**src/rtl/skew_cal_seq_pkg.sv**
```systemverilog
// Shared types, FSM encodings and the rounding helper for the skew calibration sequencer.
package skew_cal_pkg;

    localparam logic [2:0] ST_IDLE     = 3'd0;
    localparam logic [2:0] ST_SEL      = 3'd1;
    localparam logic [2:0] ST_SETTLE   = 3'd2;
    localparam logic [2:0] ST_WAIT_GEN = 3'd3;
    localparam logic [2:0] ST_RUN      = 3'd4;
    localparam logic [2:0] ST_RELEASE  = 3'd5;
    localparam logic [2:0] ST_STORE    = 3'd6;
    localparam logic [2:0] ST_DONE     = 3'd7;

    typedef logic [2:0] state_t;

    localparam int RES_CODE_W = 16;

    typedef struct packed {
        logic [RES_CODE_W-1:0] code;
        logic                  valid;
        logic                  err;
    } res_t;

    // Round half up; the max accumulator value rounds to exactly the max code, so no saturation.
    function automatic logic [31:0] avg_round(input logic [31:0] acc, input int log2);
        logic [31:0] half;
        half = (log2 == 0) ? 32'd0 : (32'd1 << (log2 - 1));
        return (acc + half) >> log2;
    endfunction

endpackage

```
**src/rtl/skew_cal_seq_if.sv**
```systemverilog
// Handshake between the sequencer and the skew_mes_ctl / stb_gen measurement pair.
interface skew_cal_seq_if #(
    parameter int CODE_W = 10
);
    logic              mes_run_o;
    logic              mes_rdy_i;
    logic              mes_err_i;
    logic [CODE_W-1:0] mes_code_i;
    logic              gen_rdy_i;

    modport master (
        output mes_run_o,
        input  mes_rdy_i, mes_err_i, mes_code_i, gen_rdy_i
    );

    modport slave (
        input  mes_run_o,
        output mes_rdy_i, mes_err_i, mes_code_i, gen_rdy_i
    );
endinterface

```
**src/rtl/skew_cal_acc.sv**
```systemverilog
// Per-channel accumulator and rep counter producing the rounded average code.
module skew_cal_acc
    import skew_cal_pkg::*;
#(
    parameter int CODE_W   = 10,
    parameter int AVG_LOG2 = 2
) (
    input  logic              clk_i,
    input  logic              arstn_i,
    input  logic              clear_i,
    input  logic              add_i,
    input  logic [CODE_W-1:0] code_i,
    output logic [CODE_W-1:0] result_o,
    output logic              reps_done_o
);
    localparam int ACC_W = CODE_W + AVG_LOG2;
    localparam int REP_W = AVG_LOG2 + 1;

    logic [ACC_W-1:0] acc_q, acc_d;
    logic [REP_W-1:0] rep_q, rep_d;

    always_comb begin
        acc_d = acc_q;
        rep_d = rep_q;
        if (clear_i) begin
            acc_d = '0;
            rep_d = '0;
        end else if (add_i) begin
            acc_d = acc_q + ACC_W'(code_i);
            rep_d = rep_q + REP_W'(1);
        end
    end

    always_ff @(posedge clk_i or negedge arstn_i) begin
        if (!arstn_i) begin
            acc_q <= '0;
            rep_q <= '0;
        end else begin
            acc_q <= acc_d;
            rep_q <= rep_d;
        end
    end

    assign reps_done_o = (rep_q == REP_W'(1 << AVG_LOG2));
    assign result_o    = CODE_W'(avg_round(32'(acc_q), AVG_LOG2));

endmodule

```
**src/rtl/skew_cal_seq.sv**
```systemverilog
// Calibration sequencer: sweeps masked channels through the measure unit and stores
// one rounded average code plus valid/error status per channel.
module skew_cal_seq
    import skew_cal_pkg::*;
#(
    parameter  int N_CH       = 8,
    parameter  int CODE_W     = 10,
    parameter  int AVG_LOG2   = 2,
    parameter  int SETTLE_CYC = 16,
    parameter  int TMO_CYC    = 2**20 - 1,
    localparam int CH_W       = $clog2(N_CH)
) (
    input  logic              clk_i,
    input  logic              arstn_i,
    input  logic              start_i,
    input  logic              abort_i,
    input  logic [N_CH-1:0]   ch_mask_i,
    output logic              busy_o,
    output logic              done_o,
    output logic [CH_W-1:0]   ch_sel_o,
    input  logic [CH_W-1:0]   rd_addr_i,
    output logic [CODE_W-1:0] rd_code_o,
    output logic [N_CH-1:0]   res_valid_o,
    output logic [N_CH-1:0]   res_err_o,
    skew_cal_seq_if.master    mes
);
    localparam int CNT_MAX = (TMO_CYC > SETTLE_CYC) ? TMO_CYC : SETTLE_CYC;
    localparam int CNT_W   = $clog2(CNT_MAX + 1);
    localparam logic [CNT_W-1:0] SETTLE_LD = CNT_W'(SETTLE_CYC - 1);
    localparam logic [CNT_W-1:0] TMO_LD    = CNT_W'(TMO_CYC - 1);

    state_t            state_q, state_d;
    logic [N_CH-1:0]   mask_q, mask_d;
    logic [CH_W-1:0]   ch_q, ch_d;
    logic [CNT_W-1:0]  cnt_q, cnt_d;
    logic              run_q, run_d;
    logic              err_q, err_d;
    logic [N_CH-1:0]   valid_q, valid_d;
    logic [N_CH-1:0]   rerr_q, rerr_d;
    logic [CODE_W-1:0] codes_q [N_CH];

    logic              sel_found;
    logic [CH_W-1:0]   sel_ch;
    logic              acc_clear, acc_add, store_wr, reps_done;
    logic [CODE_W-1:0] acc_result;

    skew_cal_acc #(
        .CODE_W  (CODE_W),
        .AVG_LOG2(AVG_LOG2)
    ) u_acc (
        .clk_i      (clk_i),
        .arstn_i    (arstn_i),
        .clear_i    (acc_clear),
        .add_i      (acc_add),
        .code_i     (mes.mes_code_i),
        .result_o   (acc_result),
        .reps_done_o(reps_done)
    );

    // Lowest set bit of the remaining mask wins.
    always_comb begin
        sel_found = 1'b0;
        sel_ch    = '0;
        for (int i = N_CH - 1; i >= 0; i--) begin
            if (mask_q[i]) begin
                sel_found = 1'b1;
                sel_ch    = CH_W'(i);
            end
        end
    end

    always_comb begin
        state_d   = state_q;
        mask_d    = mask_q;
        ch_d      = ch_q;
        cnt_d     = cnt_q;
        err_d     = err_q;
        valid_d   = valid_q;
        rerr_d    = rerr_q;
        acc_clear = 1'b0;
        acc_add   = 1'b0;
        store_wr  = 1'b0;
        case (state_q)
            ST_IDLE: begin
                if (start_i) begin
                    mask_d  = ch_mask_i;
                    valid_d = '0;
                    rerr_d  = '0;
                    state_d = ST_SEL;
                end
            end
            ST_SEL: begin
                if (!sel_found) begin
                    state_d = ST_DONE;
                end else begin
                    ch_d      = sel_ch;
                    acc_clear = 1'b1;
                    err_d     = 1'b0;
                    cnt_d     = SETTLE_LD;
                    state_d   = ST_SETTLE;
                end
            end
            ST_SETTLE: begin
                if (cnt_q == '0) state_d = ST_WAIT_GEN;
                else             cnt_d   = cnt_q - CNT_W'(1);
            end
            ST_WAIT_GEN: begin
                if (mes.gen_rdy_i) begin
                    cnt_d   = TMO_LD;
                    state_d = ST_RUN;
                end
            end
            ST_RUN: begin
                // Error and timeout take precedence over a simultaneous ready.
                if (mes.mes_err_i || (cnt_q == '0)) begin
                    err_d   = 1'b1;
                    state_d = ST_RELEASE;
                end else if (mes.mes_rdy_i) begin
                    acc_add = 1'b1;
                    state_d = ST_RELEASE;
                end else begin
                    cnt_d = cnt_q - CNT_W'(1);
                end
            end
            ST_RELEASE: begin
                if (!mes.mes_rdy_i && !mes.mes_err_i) begin
                    if (!reps_done && !err_q) begin
                        cnt_d   = TMO_LD;
                        state_d = ST_RUN;
                    end else begin
                        state_d = ST_STORE;
                    end
                end
            end
            ST_STORE: begin
                if (err_q) begin
                    rerr_d[ch_q] = 1'b1;
                end else begin
                    valid_d[ch_q] = 1'b1;
                    store_wr      = 1'b1;
                end
                mask_d[ch_q] = 1'b0;
                state_d      = ST_SEL;
            end
            default: state_d = ST_IDLE;
        endcase
        if (abort_i) begin
            state_d  = ST_IDLE;
            valid_d  = valid_q;
            rerr_d   = rerr_q;
            store_wr = 1'b0;
        end
    end

    // Registered run level follows the next state so it rises with the first RUN cycle.
    assign run_d = (state_d == ST_RUN);

    always_ff @(posedge clk_i or negedge arstn_i) begin
        if (!arstn_i) begin
            state_q <= ST_IDLE;
            mask_q  <= '0;
            ch_q    <= '0;
            cnt_q   <= '0;
            run_q   <= 1'b0;
            err_q   <= 1'b0;
            valid_q <= '0;
            rerr_q  <= '0;
        end else begin
            state_q <= state_d;
            mask_q  <= mask_d;
            ch_q    <= ch_d;
            cnt_q   <= cnt_d;
            run_q   <= run_d;
            err_q   <= err_d;
            valid_q <= valid_d;
            rerr_q  <= rerr_d;
        end
    end

    always_ff @(posedge clk_i or negedge arstn_i) begin
        if (!arstn_i) begin
            codes_q <= '{default: '0};
        end else if (store_wr) begin
            codes_q[ch_q] <= acc_result;
        end
    end

    assign busy_o        = (state_q != ST_IDLE);
    assign done_o        = (state_q == ST_DONE);
    assign ch_sel_o      = ch_q;
    assign mes.mes_run_o = run_q;
    assign rd_code_o     = codes_q[rd_addr_i];
    assign res_valid_o   = valid_q;
    assign res_err_o     = rerr_q;

endmodule

```
**src/flat_wrapper.sv**
```systemverilog
// flat-port wrapper written by rule: the top's interface ports become plain ports
module skew_cal_seq_flat import skew_cal_pkg::*;
#(
    parameter  int N_CH       = 8,
    parameter  int CODE_W     = 10,
    parameter  int AVG_LOG2   = 2,
    parameter  int SETTLE_CYC = 16,
    parameter  int TMO_CYC    = 2**20 - 1,
    localparam int CH_W       = $clog2(N_CH)
)
  (clk_i, arstn_i, start_i, abort_i, ch_mask_i, busy_o, done_o, ch_sel_o, rd_addr_i, rd_code_o, res_valid_o, res_err_o, mes_mes_run_o, mes_mes_rdy_i, mes_mes_err_i, mes_mes_code_i, mes_gen_rdy_i);
  skew_cal_seq_if #(.CODE_W(CODE_W)) mes_i ();
  input  logic clk_i;
  input  logic arstn_i;
  input  logic start_i;
  input  logic abort_i;
  input  logic [N_CH-1:0] ch_mask_i;
  output logic busy_o;
  output logic done_o;
  output logic [CH_W-1:0] ch_sel_o;
  input  logic [CH_W-1:0] rd_addr_i;
  output logic [CODE_W-1:0] rd_code_o;
  output logic [N_CH-1:0] res_valid_o;
  output logic [N_CH-1:0] res_err_o;
  output wire logic [$bits(mes_i.mes_run_o)-1:0] mes_mes_run_o;
  input wire logic [$bits(mes_i.mes_rdy_i)-1:0] mes_mes_rdy_i;
  input wire logic [$bits(mes_i.mes_err_i)-1:0] mes_mes_err_i;
  input wire logic [$bits(mes_i.mes_code_i)-1:0] mes_mes_code_i;
  input wire logic [$bits(mes_i.gen_rdy_i)-1:0] mes_gen_rdy_i;
  assign mes_mes_run_o = mes_i.mes_run_o;
  assign mes_i.mes_rdy_i = mes_mes_rdy_i;
  assign mes_i.mes_err_i = mes_mes_err_i;
  assign mes_i.mes_code_i = mes_mes_code_i;
  assign mes_i.gen_rdy_i = mes_gen_rdy_i;
  skew_cal_seq #(.N_CH(N_CH), .CODE_W(CODE_W), .AVG_LOG2(AVG_LOG2), .SETTLE_CYC(SETTLE_CYC), .TMO_CYC(TMO_CYC)) u_core (.clk_i(clk_i), .arstn_i(arstn_i), .start_i(start_i), .abort_i(abort_i), .ch_mask_i(ch_mask_i), .busy_o(busy_o), .done_o(done_o), .ch_sel_o(ch_sel_o), .rd_addr_i(rd_addr_i), .rd_code_o(rd_code_o), .res_valid_o(res_valid_o), .res_err_o(res_err_o), .mes(mes_i));
endmodule
```
**config.mk**
```make
export PLATFORM = ihp-sg13g2
export DESIGN_NAME = skew_cal_seq_flat
export DESIGN_NICKNAME = d
export VERILOG_FILES = /design/src/rtl/skew_cal_seq_pkg.sv /design/src/rtl/skew_cal_seq_if.sv /design/src/rtl/skew_cal_acc.sv /design/src/rtl/skew_cal_seq.sv /design/src/flat_wrapper.sv
export SDC_FILE = /design/constraint.sdc
export NUM_CORES = 1
export LEC_CHECK = 0
export BUFFER_PORTS_ARGS = -buffer_cell sg13g2_buf_2
export CAP_MARGIN = 10
export CORE_MARGIN = 25
export CORE_UTILIZATION = 50
export CTS_CLUSTER_SIZE = 6
export DETAILED_ROUTE_END_ITERATION = 10
export HOLD_SLACK_MARGIN = 0.06
export PLACE_DENSITY = 0.73
export SYNTH_ARGS = -nofsm -noshare
export SYNTH_HDL_FRONTEND = slang
export SYNTH_SLANG_ARGS = --single-unit
```
**constraint.sdc**
```tcl
create_clock -name clk_i -period 1.55 [get_ports clk_i]
set_input_delay 0.3875 -clock clk_i [delete_from_list [all_inputs] [get_ports clk_i]]
set_output_delay 0.3875 -clock clk_i [all_outputs]
set_load 0.005 [all_outputs]
```
**Yosys cells after proc, flatten, opt, wreduce, memory -nomap -nowiden**

Index checks and enable logic that the tools add are counted.

- Bits in registers: 147
- Word-level logic and storage cells: 140

- $add $sub $neg: 4
- Order comparisons: 5
- Equal/unequal tests: 20
- Mux-type cells: 64
- Bitwise logic cells: 7
- Reductions and logical operators: 22

Operators by type and width:

| kind | number |
|---|---|
| two-way mux 20 bit | 7 |
| one-hot mux 20 bit (5 select lines) | 1 |
| bitwise mux 80 bit | 1 |
| two-way mux 3 bit | 18 |
| one-hot mux 8 bit (2 select lines) | 3 |
| two-way mux 8 bit | 4 |
| binary-select mux 10 bit (select 3 bit) | 1 |
| demux 10 bit (select 3 bit) | 1 |
| two-way mux 10 bit | 3 |
| two-way mux 12 bit | 2 |
| one-hot mux 3 bit (7 select lines) | 1 |
| zero test 20 bit | 1 |
| subtractor 20 x 1 -> 20 bit (second input constant) | 1 |
| two-way mux 1 bit | 19 |
| == test 3 bit (second input constant) | 6 |
| OR 8 bit | 2 |
| adder 12 x 10 -> 12 bit | 1 |
| adder 12 x 2 -> 12 bit (second input constant) | 1 |
| != test 2 bit (second input constant) | 6 |
| != test 2 x 1 -> 1 bit (second input constant) | 5 |
| AND 8 bit | 1 |
| greater-or-equal comparator 4 bit (second input constant) | 2 |
| inverter 3 -> 4 bit | 2 |
| inverter 8 bit | 1 |
| 21 further kinds | 32 |

**Depth between registers and ports, before layout**

Gate-level depths: netlist (run 1).

- Depth after elaboration: 12
- Gate-level depth with buffers: 11

**Hierarchy**

Synthesis (run 1) repeated with hierarchy kept, for this count alone.

- Cells, all modules: 744
- Area, all modules: 14,576.6 sq um

By module, submodules not included:

| module | times used | cells an instance | area each (sq um) | sequential area each (sq um) |
|---|---|---|---|---|
| skew_cal_seq | 1 | 574 | 12,170.8 | 6,466.5 |
| skew_cal_acc | 1 | 170 | 2,405.8 | 734.8 |

**Worst setup path after synthesis (run 1)**

No wires, ideal clock.

- Kind: input to output
- Start: in rd_addr_i[2]
- End: out rd_code_o[0]
- Arrival: 1.207 ns
- Data required time: 1.162 ns
- Slack: -0.044 ns
- Cell stages on the path: 4
- Buffers on the path: 2
- Cells stage by stage: buf_1 -> buf_1 -> mux4_1 -> mux2_1

- Longest elaborated chain between the ends: 4

RTL lines:

| item | line | text |
|---|---|---|
| start: declaration | flat_wrapper.sv:21 | `input logic [CH_W-1:0] rd_addr_i;` |
| inverter 3 -> 4 bit (implied by the code) | skew_cal_seq.sv:192 | `assign rd_code_o = codes_q[rd_addr_i];` |
| binary-select mux 10 bit (select 3 bit) | skew_cal_seq.sv:192 |  |
| two-way mux 10 bit (implied by the code) (2 in a row) | skew_cal_seq.sv:192 |  |
| end: declaration | flat_wrapper.sv:22 | `output logic [CODE_W-1:0] rd_code_o;` |

No other way between the ends. The select of a mux whose other input is x is not followed.

**Worst setup path in the final report (run 1)**

- Start: reg u_core.cnt_q[1]
- End: reg u_core.cnt_q[7]

- Longest elaborated chain between the ends: 4
- Elaborated cells on any way between the ends: 10
- Classes of those cells: add/sub: 1; eq/ne: 2; mux: 4; reduce/logical: 3

RTL lines:

| item | line | text |
|---|---|---|
| start: declaration | skew_cal_seq.sv:35 | `logic [CNT_W-1:0] cnt_q, cnt_d;` |
| start signal: assignment | skew_cal_seq.sv:172 | `cnt_q <= cnt_d;` |
| subtractor 20 x 1 -> 20 bit or zero test 20 bit (tied branches) | - |  |
| two-way mux 20 bit or logical OR 1 bit (tied branches) | skew_cal_seq.sv:118, skew_cal_seq.sv:115 |  |
| two-way mux 20 bit or != test 2 bit (tied branches) | - |  |
| one-hot mux 20 bit (5 select lines) or AND reduction 8 bit (tied branches) | - |  |

Parallel ways exist; a longest one is shown, timed or not. The select of a mux whose other input is x is not followed.
A chain may end at the register's enable or synchronous reset.

==> results.yml, run 1 <==
timing:
  slew_viol_final: 0
  period_minus_slack_ns: 1.50
  period_share_pct: 96.5
  max_freq_mhz: 669
  setup_viol: 0
  drv_fanout: 1
  finalHoldViolations: 0
  rsz0062_at_grt: "yes"
  layout_setup_ws_ns: 0.0550
  final.setup_skew_ns: 0.00395
  hold_slack_ns: 0.176
  relSlewSlack_pct: 85.3
  tightest_slew_ns: 0.367
detailed_routing:
  vias_per_cell: 6.29
  wl_metal4_um: 454
  routed_wl_um: 26200
  wl_metal2_um: 14300
  wl_metal3_um: 11400
  num_vias: 6465
  wl_per_cell_um: 25.5
  remaining_drc_errors: 0
  firstDrtPassIters: 4
  drt_iter0_drc: 277
  ant_nets: 0
  maxUsedRoutingLayer: "Metal5"
logic_synthesis:
  synthDistinctLibCells: 33
  ys_top_cells_by_count: "nor2_1 (148), dfrbpq_1 (147), a21oi_1 (129)"
  syn_area_per_cell_um2: 17.3
  synth.area.top_cells: "dfrbpq_1 (51%), a21oi_1 (8.4%), nor2_1 (7.7%), mux4_1 (5.4%), o21ai_1 (4.9%)"
  netlist_area_um2: 14000
  ys_seq_elements: 147
  synth_top_area_share_pct: 51.4
  synth_fp_nets: 839
  yosysTopAreaCell: "dfrbpq_1"
  ys_seq_area_share_pct: 51.4
  synthMostInstantiatedCell: "nor2_1"
  synth_warnings: 1
  synthFlopType: "dfrbpq_1"
  synthCells: 811
worst_setup_path:
  crit_top_cell: "nor3_2"
  cp-end-kind: "flip-flop"
  cp_data_required_time_ns: 1.79
  start_kind: "flip-flop"
  slowest_delay_ns: 0.21
  crit_chain: "nor3_2 > nand4_1 > nor3_2 > a221oi_1 > and3_2 > buf_8 > buf_1 > nand3_1 > o21ai_1 > a21oi_1"
  path_buf_inv: 2
  arrival_ns: 1.73
  slowest_stage: "dfrbpq_1"
  critPathTopFamily: "simple AND/OR/NAND/NOR gates"
  cp_max_fo: 8
  critPathKind: "reg -> reg"
die:
  nWellTaps: 0
  num_rows: 43
  dieHeight_um: 217
  io_pins: 60
  start_util_pct: 51.7
  dieArea_um2: 47200
  fp.coreArea_um2: 27100
  die_w_um: 217
clocking:
  ctsLongestPathBuffers: 3
  ctsHtreeMaxLevel: 5
  worstSkewPairLatency_ns: 0.37
  clkTransAtPathRegs_ns: 0.03
  hold_buffers: 0
  cts_made_buffers: 49
  clkSinkCount: 147
  cts_root_buffer: "buf_8"
  cts_tree: "built"
grt:
  grt_pass1_wl_um: 41200
  track_usage_pct: 7.32
  antenna_found_initial: 0
  grt.overflow.total: 0
  grt_max_degree: 17
  grt_pass1_vias: 6501
placed_design:
  gp_congestion: 0.461
  dpl.hpwl_um: 19300
  place_ws_ns: -0.0960
  dp_cells: 954
  io_buffers: 59
power_and_ir_drop:
  p_int_uw: 9270
  p_per_area_nw_per_um2: 680
  switchingPower_uw: 2250
  p_comb_share_pct: 11.0
  p_sw_share_pct: 19.5
  power_frac_seq_pct: 50.5
  share_clk_of_total_power_pct: 38.5
  cellLeakagePower_uw: 0.760
  power_uw: 11500
  ir_drop_mv: 5.06
cells_and_area:
  finalNonFillerCells: 1028
  area_growth_syn_to_layout_pct: 21.0
  antenna_cells: 0
  multiInputGateArea_um2: 6060
  ff_latch_area_um2: 7200
  layout.nets: 1045
  fillCellCount: 1321
  drive_gt1_share_pct: 17.7
job:
  drv_cap: 0
outcome:
  violations: "max-fanout violations"
  status: "complete, but fails checks"
worst_hold_path:
  holdCritPathClass: "in -> reg"
==> layer usage <==
layer,vias to the layer above,track usage (%)
Metal4,3,0.0642
Metal1,3370,-
Metal2,2984,18.1
Metal5,-,0
Metal3,108,11.8
==> cell type report <==
cell class	count	share of cell area, %
flip-flops and latches	147	42.5
multi-input cells	581	35.8
repair buffers	215	11.7
clock buffers	49	8.88
inverters	23	0.739
clock inverters	13	0.418
==> power by group through the flow <==
| stage | clock network, uW | registers (uW) | logic [uW] |
|---|---|---|---|
| global route | 4650 | 5850 | 1410 |
| finish | 4440 | 5810 | 1270 |
| floorplan | 0 | 5770 | 816 |
| detailed placement | 0 | 5840 | 1230 |
| CTS | 4470 | 5800 | 1240 |
| global placement | 0 | 5830 | 1210 |
==> registers in the layout (all words and copies together) (netlist names), 3 cells and up <==
name / cells
u_core.ch_sel_o: 3
u_core.res_err_o: 8
u_core.mask_q: 8
u_core.u_acc.rep_q: 3
u_core.state_q: 3
u_core.res_valid_o: 8
u_core.u_acc.acc_q: 12
u_core.codes_q: 80
u_core.cnt_q: 20
==> kinds of logic after synthesis <==
family,share of synthesized area (%)
AO/OA/AOI/OAI,15.2
XOR/XNOR,2.28
buffers and inverters,5.90
flip-flops,51.4
multiplexers,7.52
AND/OR/NAND/NOR,17.7
==> path summary, 6_finish.rpt <==
check,startpoint,to,slack [ns],depth (start not counted)
hold / removal,ch_mask_i[6],u_core.mask_q[6],0.18,3
setup / recovery,u_core.cnt_q[1],u_core.cnt_q[7],0.05,10
max in group asynchronous,arstn_i,u_core.cnt_q[18],0.65,4
min in group asynchronous,arstn_i,u_core.codes_q[21],0.36,2
hold reg to reg,u_core.res_valid_o[0],u_core.res_valid_o[0],0.28,2
setup reg to reg,u_core.cnt_q[1],u_core.cnt_q[7],0.05,10
==> worst reg2reg max path: stages (launching register included) <==
cell and delay (ns):
dfrbpq_1 0.21, nor3_2 0.14, nand4_1 0.21, nor3_2 0.17
a221oi_1 0.13, and3_2 0.13, buf_8 0.09, buf_1 0.09
nand3_1 0.06, o21ai_1 0.05, a21oi_1 0.09
==> per-stage QoR <==
step	TNS [ns]	area, um^2	util, %
finish	0	16900	62.6
global route	-0.135	16900	62.6
CTS	0	16700	61.7
detailed placement	-0.322	15100	55.9
global placement	-0.134	15100	55.9
floorplan	0	14000	-
==> layout by cell type (no fill, tap or decap), drive strengths merged <==
cell,n
buf,264
nor2,151
dfrbpq,147
a21oi,129
o21ai,76
nand2,38
inv,36
nand3,24
mux4,20
nor3,19
mux2,16
nand2b,13
a21o,13
and2,12
xnor2,12
nor2b,11
xor2,10
nand4,7
or2,5
and3,5
or3,5
a221oi,4
a22oi,4
nor4,4
or4,1
nand3b,1
and4,1
==> what timing repair did <==
action,in CTS,in global routing
endpoints found under the setup margin,11,87
pin swaps,0,9
resized for setup,1,30
setup buffers,0,12
No activity file was read; power rests on OpenSTA's default activity.
==> inputs of run 2 (changes only) <==
Settings changed: CORE_UTILIZATION 50 to 45, PLACE_DENSITY 0.73 to default, PLACE_DENSITY_LB_ADDON from default to 0.12.
==> results.yml, run 2 (synthesis gave the netlist of run 1 again) <==
grt:
  track_usage_pct: 7.12
  grt_pass1_vias: 6779
  grt_max_degree: 17
  grt_pass1_wl_um: 43300
  antenna_found_initial: 0
  grt.overflow.total: 0
worst_hold_path:
  holdCritPathClass: "in -> reg"
  hold_depth: 3
cells_and_area:
  multiInputGateArea_um2: 6030
  top_register: "u_core.codes_q"
  largest_reg_flops: 80
  fillCellCount: 1654
  ff_latch_area_um2: 7210
  antenna_cells: 0
  fin_util_pct: 55.8
  reg.largest.list: "u_core.codes_q: 80 flops, u_core.cnt_q: 20 flops, u_core.u_acc.acc_q: 12 flops"
  layout.nets: 1042
  finalNonFillerCells: 1025
  final_cell_area_um2: 17000
  drive_gt1_share_pct: 17.6
  mostFrequentLayoutCells: "nor2_1 (146), dfrbpq_1 (140), a21oi_1 (129)"
  area_growth_syn_to_layout_pct: 21.7
  final_common_cell: "nor2_1"
power_and_ir_drop:
  cellLeakagePower_uw: 0.967
  p_per_area_nw_per_um2: 680
  power_uw: 11600
  ir_drop_mv: 18.7
clocking:
  cts_made_buffers: 49
  clkTransAtPathRegs_ns: 0.03
  worstSkewPairLatency_ns: 0.37
  clkSinkCount: 147
  ctsHtreeMaxLevel: 5
  cts_root_buffer: "buf_8"
  cts_tree: "built"
  ctsLongestPathBuffers: 3
placed_design:
  dpl.hpwl_um: 20600
  dp_cells: 954
  io_buffers: 59
  place_area_um2: 15200
  gp_congestion: 0.485
timing:
  finalHoldViolations: 0
  drv_fanout: 1
  tightest_slew_ns: 0.460
  relSlewSlack_pct: 81.7
  final.setup_skew_ns: 0.00634
  slew_viol_final: 0
  setup_viol: 0
  period_share_pct: 98.4
  rsz0062_at_grt: "yes"
  max_freq_mhz: 656
  period_minus_slack_ns: 1.53
job:
  drv_cap: 0
die:
  fp.coreArea_um2: 30500
  dieHeight_um: 226
  nWellTaps: 0
  start_util_pct: 45.8
  die_w_um: 226
  io_pins: 60
  dieArea_um2: 51300
  num_rows: 46
outcome:
  status: "complete, but fails checks"
  violations: "max-fanout violations"
worst_setup_path:
  arrival_ns: 1.76
  cp-end-kind: "flip-flop"
  cp_data_required_time_ns: 1.78
  critPathKind: "reg -> reg"
  ff2ff_path_depth: 7
  cp_max_fo: 8
  start_kind: "flip-flop"
detailed_routing:
  remaining_drc_errors: 0
  routed_wl_um: 27500
  drt_iter0_drc: 300
  num_vias: 6547
  firstDrtPassIters: 5
  vias_per_cell: 6.39
  wl_per_cell_um: 26.9
  ant_nets: 0
## run 2: cell count changes in the layout (fill, tap and decap cells not counted), sizes merged
cell / before / now
buf: 264 / 261
## run 2: worst paths after layout
check                                      start                     to  slack [ns]
max                             u_core.cnt_q[13]  u_core.u_acc.acc_q[6]        0.02
max in group asynchronous                arstn_i      u_core.codes_q[8]        0.75
min                                 ch_mask_i[7]       u_core.mask_q[7]        0.18
min in group asynchronous                arstn_i  u_core.u_acc.acc_q[5]        0.34
min reg2reg                u_core.res_valid_o[4]  u_core.res_valid_o[4]        0.28
max reg2reg                     u_core.cnt_q[13]  u_core.u_acc.acc_q[6]        0.02
## run 2: per-layer routing
metal / up-vias / track usage [%] / wire (um)
Metal5: - / 0 / 0
Metal1: 3359 / - / -
Metal3: 131 / 11.6 / 12100
Metal4: 0 / 0.0683 / 698
Metal2: 3057 / 17.4 / 14800
## run 2: area by class of cell
cell class	count	share of cell area, %
Clock buffer	49	8.83
Clock inverter	13	0.415
Inverter	23	0.735
Multi-Input combinational cell	581	35.4
Sequential cell	147	42.4
Timing Repair Buffer	212	12.3
## run 2: per-stage QoR
step,hold slack (ns),worst slack [ns],setup TNS (ns)
6_report,0.183,0.0249,0
5_1_grt,0.155,-0.0740,-0.249
4_1_cts,0.156,0.00593,0
3_5_place_dp,0.274,-0.111,-0.891
3_3_place_gp,0.271,-0.0674,-0.191
2_1_floorplan,0.269,0.0737,0
## run 2: worst max-delay path, cell delays in order, from the launching register on
cell and delay, ns:
dfrbpq_1 0.24, nor4_2 0.07, nand2b_1 0.08, nor3_2 0.07
nor3_1 0.38, buf_1 0.27, mux2_1 0.20, o21ai_1 0.08
## run 2: power by group
group          internal (uW)  total, uW  switching (uW)
Clock                   3080       4440            1350
Sequential              5600       5820             223
Combinational            618       1320             700
## run 2: what timing repair did
item | CTS | global route
gates resized for setup | 2 | 22
endpoints found under the setup margin | 13 | 63
setup buffers | 1 | 8
hold buffers | 0 | 0
gates cloned | 0 | 0
pin swaps | 0 | 11
==> inputs of run 3 (changes only) <==
Settings changed: CTS_BUF_LIST from default to sg13g2_buf_16, MAX_ROUTING_LAYER from default to Metal4.
==> results.yml, run 3 (synthesis gave the netlist of run 1 again) <==
outcome:
  status: "complete, but fails checks"
  violations: "max-fanout violations"
timing:
  rsz0062_at_grt: "yes"
  max_freq_mhz: 669
  hold_slack_ns: 0.271
  relSlewSlack_pct: 82.3
  tightest_slew_ns: 0.445
  setup_viol: 0
  fin_tns_setup_ns: 0
  slew_viol_final: 0
  period_minus_slack_ns: 1.49
  finalHoldViolations: 0
  period_share_pct: 96.4
  final.setup_skew_ns: 0.00865
  drv_fanout: 1
cells_and_area:
  mostFrequentLayoutCells: "nor2_1 (148), dfrbpq_1 (142), a21oi_1 (128)"
  final_common_cell: "nor2_1"
  antenna_cells: 0
  final_cell_area_um2: 17700
  drive_gt1_share_pct: 17.4
  area_growth_syn_to_layout_pct: 26.7
  top_register: "u_core.codes_q"
  layout.nets: 1041
  fin_util_pct: 58.1
  largest_reg_flops: 80
  reg.largest.list: "u_core.codes_q: 80 flops, u_core.cnt_q: 20 flops, u_core.u_acc.acc_q: 12 flops"
detailed_routing:
  ant_nets: 0
  firstDrtPassIters: 5
  wl_per_cell_um: 27.1
  vias_per_cell: 6.35
  num_vias: 6500
  drt_iter0_drc: 256
  remaining_drc_errors: 0
  routed_wl_um: 27700
worst_setup_path:
  r2r_end: "u_core.u_acc.acc_q[6]"
  regToRegSetupSlack_ns: 0.08
  path_buf_inv: 3
  critPathKind: "in -> out"
  critPathTopFamily: "buffers and inverters"
  arrival_ns: 1.11
  crit_top_cell: "buf_2"
  ff2ff_path_depth: 7
  cp_max_fo: 4
  cp_data_required_time_ns: 1.16
  slowest_delay_ns: 0.24
  r2r-start: "u_core.cnt_q[13]"
  start_kind: "input pin"
  cp-end-kind: "output port"
  slowest_stage: "mux4_1"
  crit_chain: "buf_2 > buf_4 > mux4_1 > mux2_1 > buf_2"
clocking:
  ctsLongestPathBuffers: 3
  cts_root_buffer: "buf_16"
  clkSinkCount: 147
  cts_tree: "built"
  ctsHtreeMaxLevel: 5
  clkTransAtPathRegs_ns: 0.02
  worstSkewPairLatency_ns: 0.29
  cts_made_buffers: 49
die:
  dieArea_um2: 51300
  nWellTaps: 0
  io_pins: 60
  dieHeight_um: 226
  start_util_pct: 45.8
  num_rows: 46
  die_w_um: 226
  fp.coreArea_um2: 30500
grt:
  grt_max_degree: 17
  track_usage_pct: 9.92
  grt_pass1_vias: 6808
  antenna_found_initial: 0
  grt_pass1_wl_um: 43700
  grt.overflow.total: 0
job:
  drv_cap: 0
power_and_ir_drop:
  p_per_area_nw_per_um2: 752
  power_uw: 13300
  cellLeakagePower_uw: 0.948
  ir_drop_mv: 10.3
placed_design:
  io_buffers: 59
  gp_congestion: 0.600
  place_area_um2: 15200
  dpl.hpwl_um: 20600
worst_hold_path:
  min_delay_worst_endpoint: "u_core.mask_q[7]"
  min_from: "ch_mask_i[7]"
  holdCritPathClass: "in -> reg"
  hold_depth: 3
[run 3: final cells by class]
cell class | instances | area, um^2
Fill cell | 1591 | 12800
Sequential cell | 147 | 7210
Multi-Input combinational cell | 581 | 6020
Clock buffer | 49 | 2220
Timing Repair Buffer | 211 | 2090
Inverter | 23 | 125
Clock inverter | 13 | 70.8
[run 3: per-stage QoR]
step | worst slack (ns) | std cells
2_1_floorplan | 0.0737 | 811
5_1_grt | -0.0579 | 1024
3_3_place_gp | -0.0674 | 954
4_1_cts | 0.00593 | 1017
3_5_place_dp | -0.111 | 954
6_report | 0.0558 | 1024
[run 3: worst max-delay path by stage]
stage / start / to / slack, ns / cells after the start
global placement: mes_mes_code_i[0] / u_core.u_acc.acc_q[7] / -0.07 / 10
detailed placement: mes_mes_code_i[0] / u_core.u_acc.acc_q[7] / -0.11 / 10
finish: rd_addr_i[2] / rd_code_o[2] / 0.06 / 5
global route: u_core.state_q[1] / u_core.u_acc.acc_q[6] / -0.06 / 6
floorplan: mes_mes_code_i[0] / u_core.u_acc.acc_q[9] / 0.07 / 9
CTS: rd_addr_i[2] / rd_code_o[2] / 0.006 / 5
[run 3: repair_timing]
action | in CTS | in global routing
hold buffers | 0 | 0
gates resized for setup | 2 | 21
pin swaps | 0 | 11
endpoints found under the setup margin | 12 | 57
setup buffers | 1 | 7
[run 3: where the power goes]
group	internal (uW)	switching [uW]	total (uW)
Combinational	621	699	1320
Sequential	5600	219	5820
Clock	4600	1610	6210
Total	10800	2530	13300
[run 3: worst reg2reg max path, stage by stage (launching register included)]
cell,delay (ns)
dfrbpq_1,0.23
nor4_1,0.07
nand2b_1,0.08
nor3_2,0.07
nor3_1,0.35
buf_1,0.26
mux2_1,0.20
o21ai_1,0.08
[run 3: layer usage]
| metal | share of wire, % | wire (um) | global-route usage (%) | up-vias |
|---|---|---|---|---|
| Metal5 | 0 | 0 | - | - |
| Metal4 | 1.9 | 536 | 0.0598 | 0 |
| Metal3 | 44 | 12300 | 11.6 | 112 |
| Metal2 | 54 | 14900 | 17.6 | 3025 |
| Metal1 | - | - | - | 3363 |
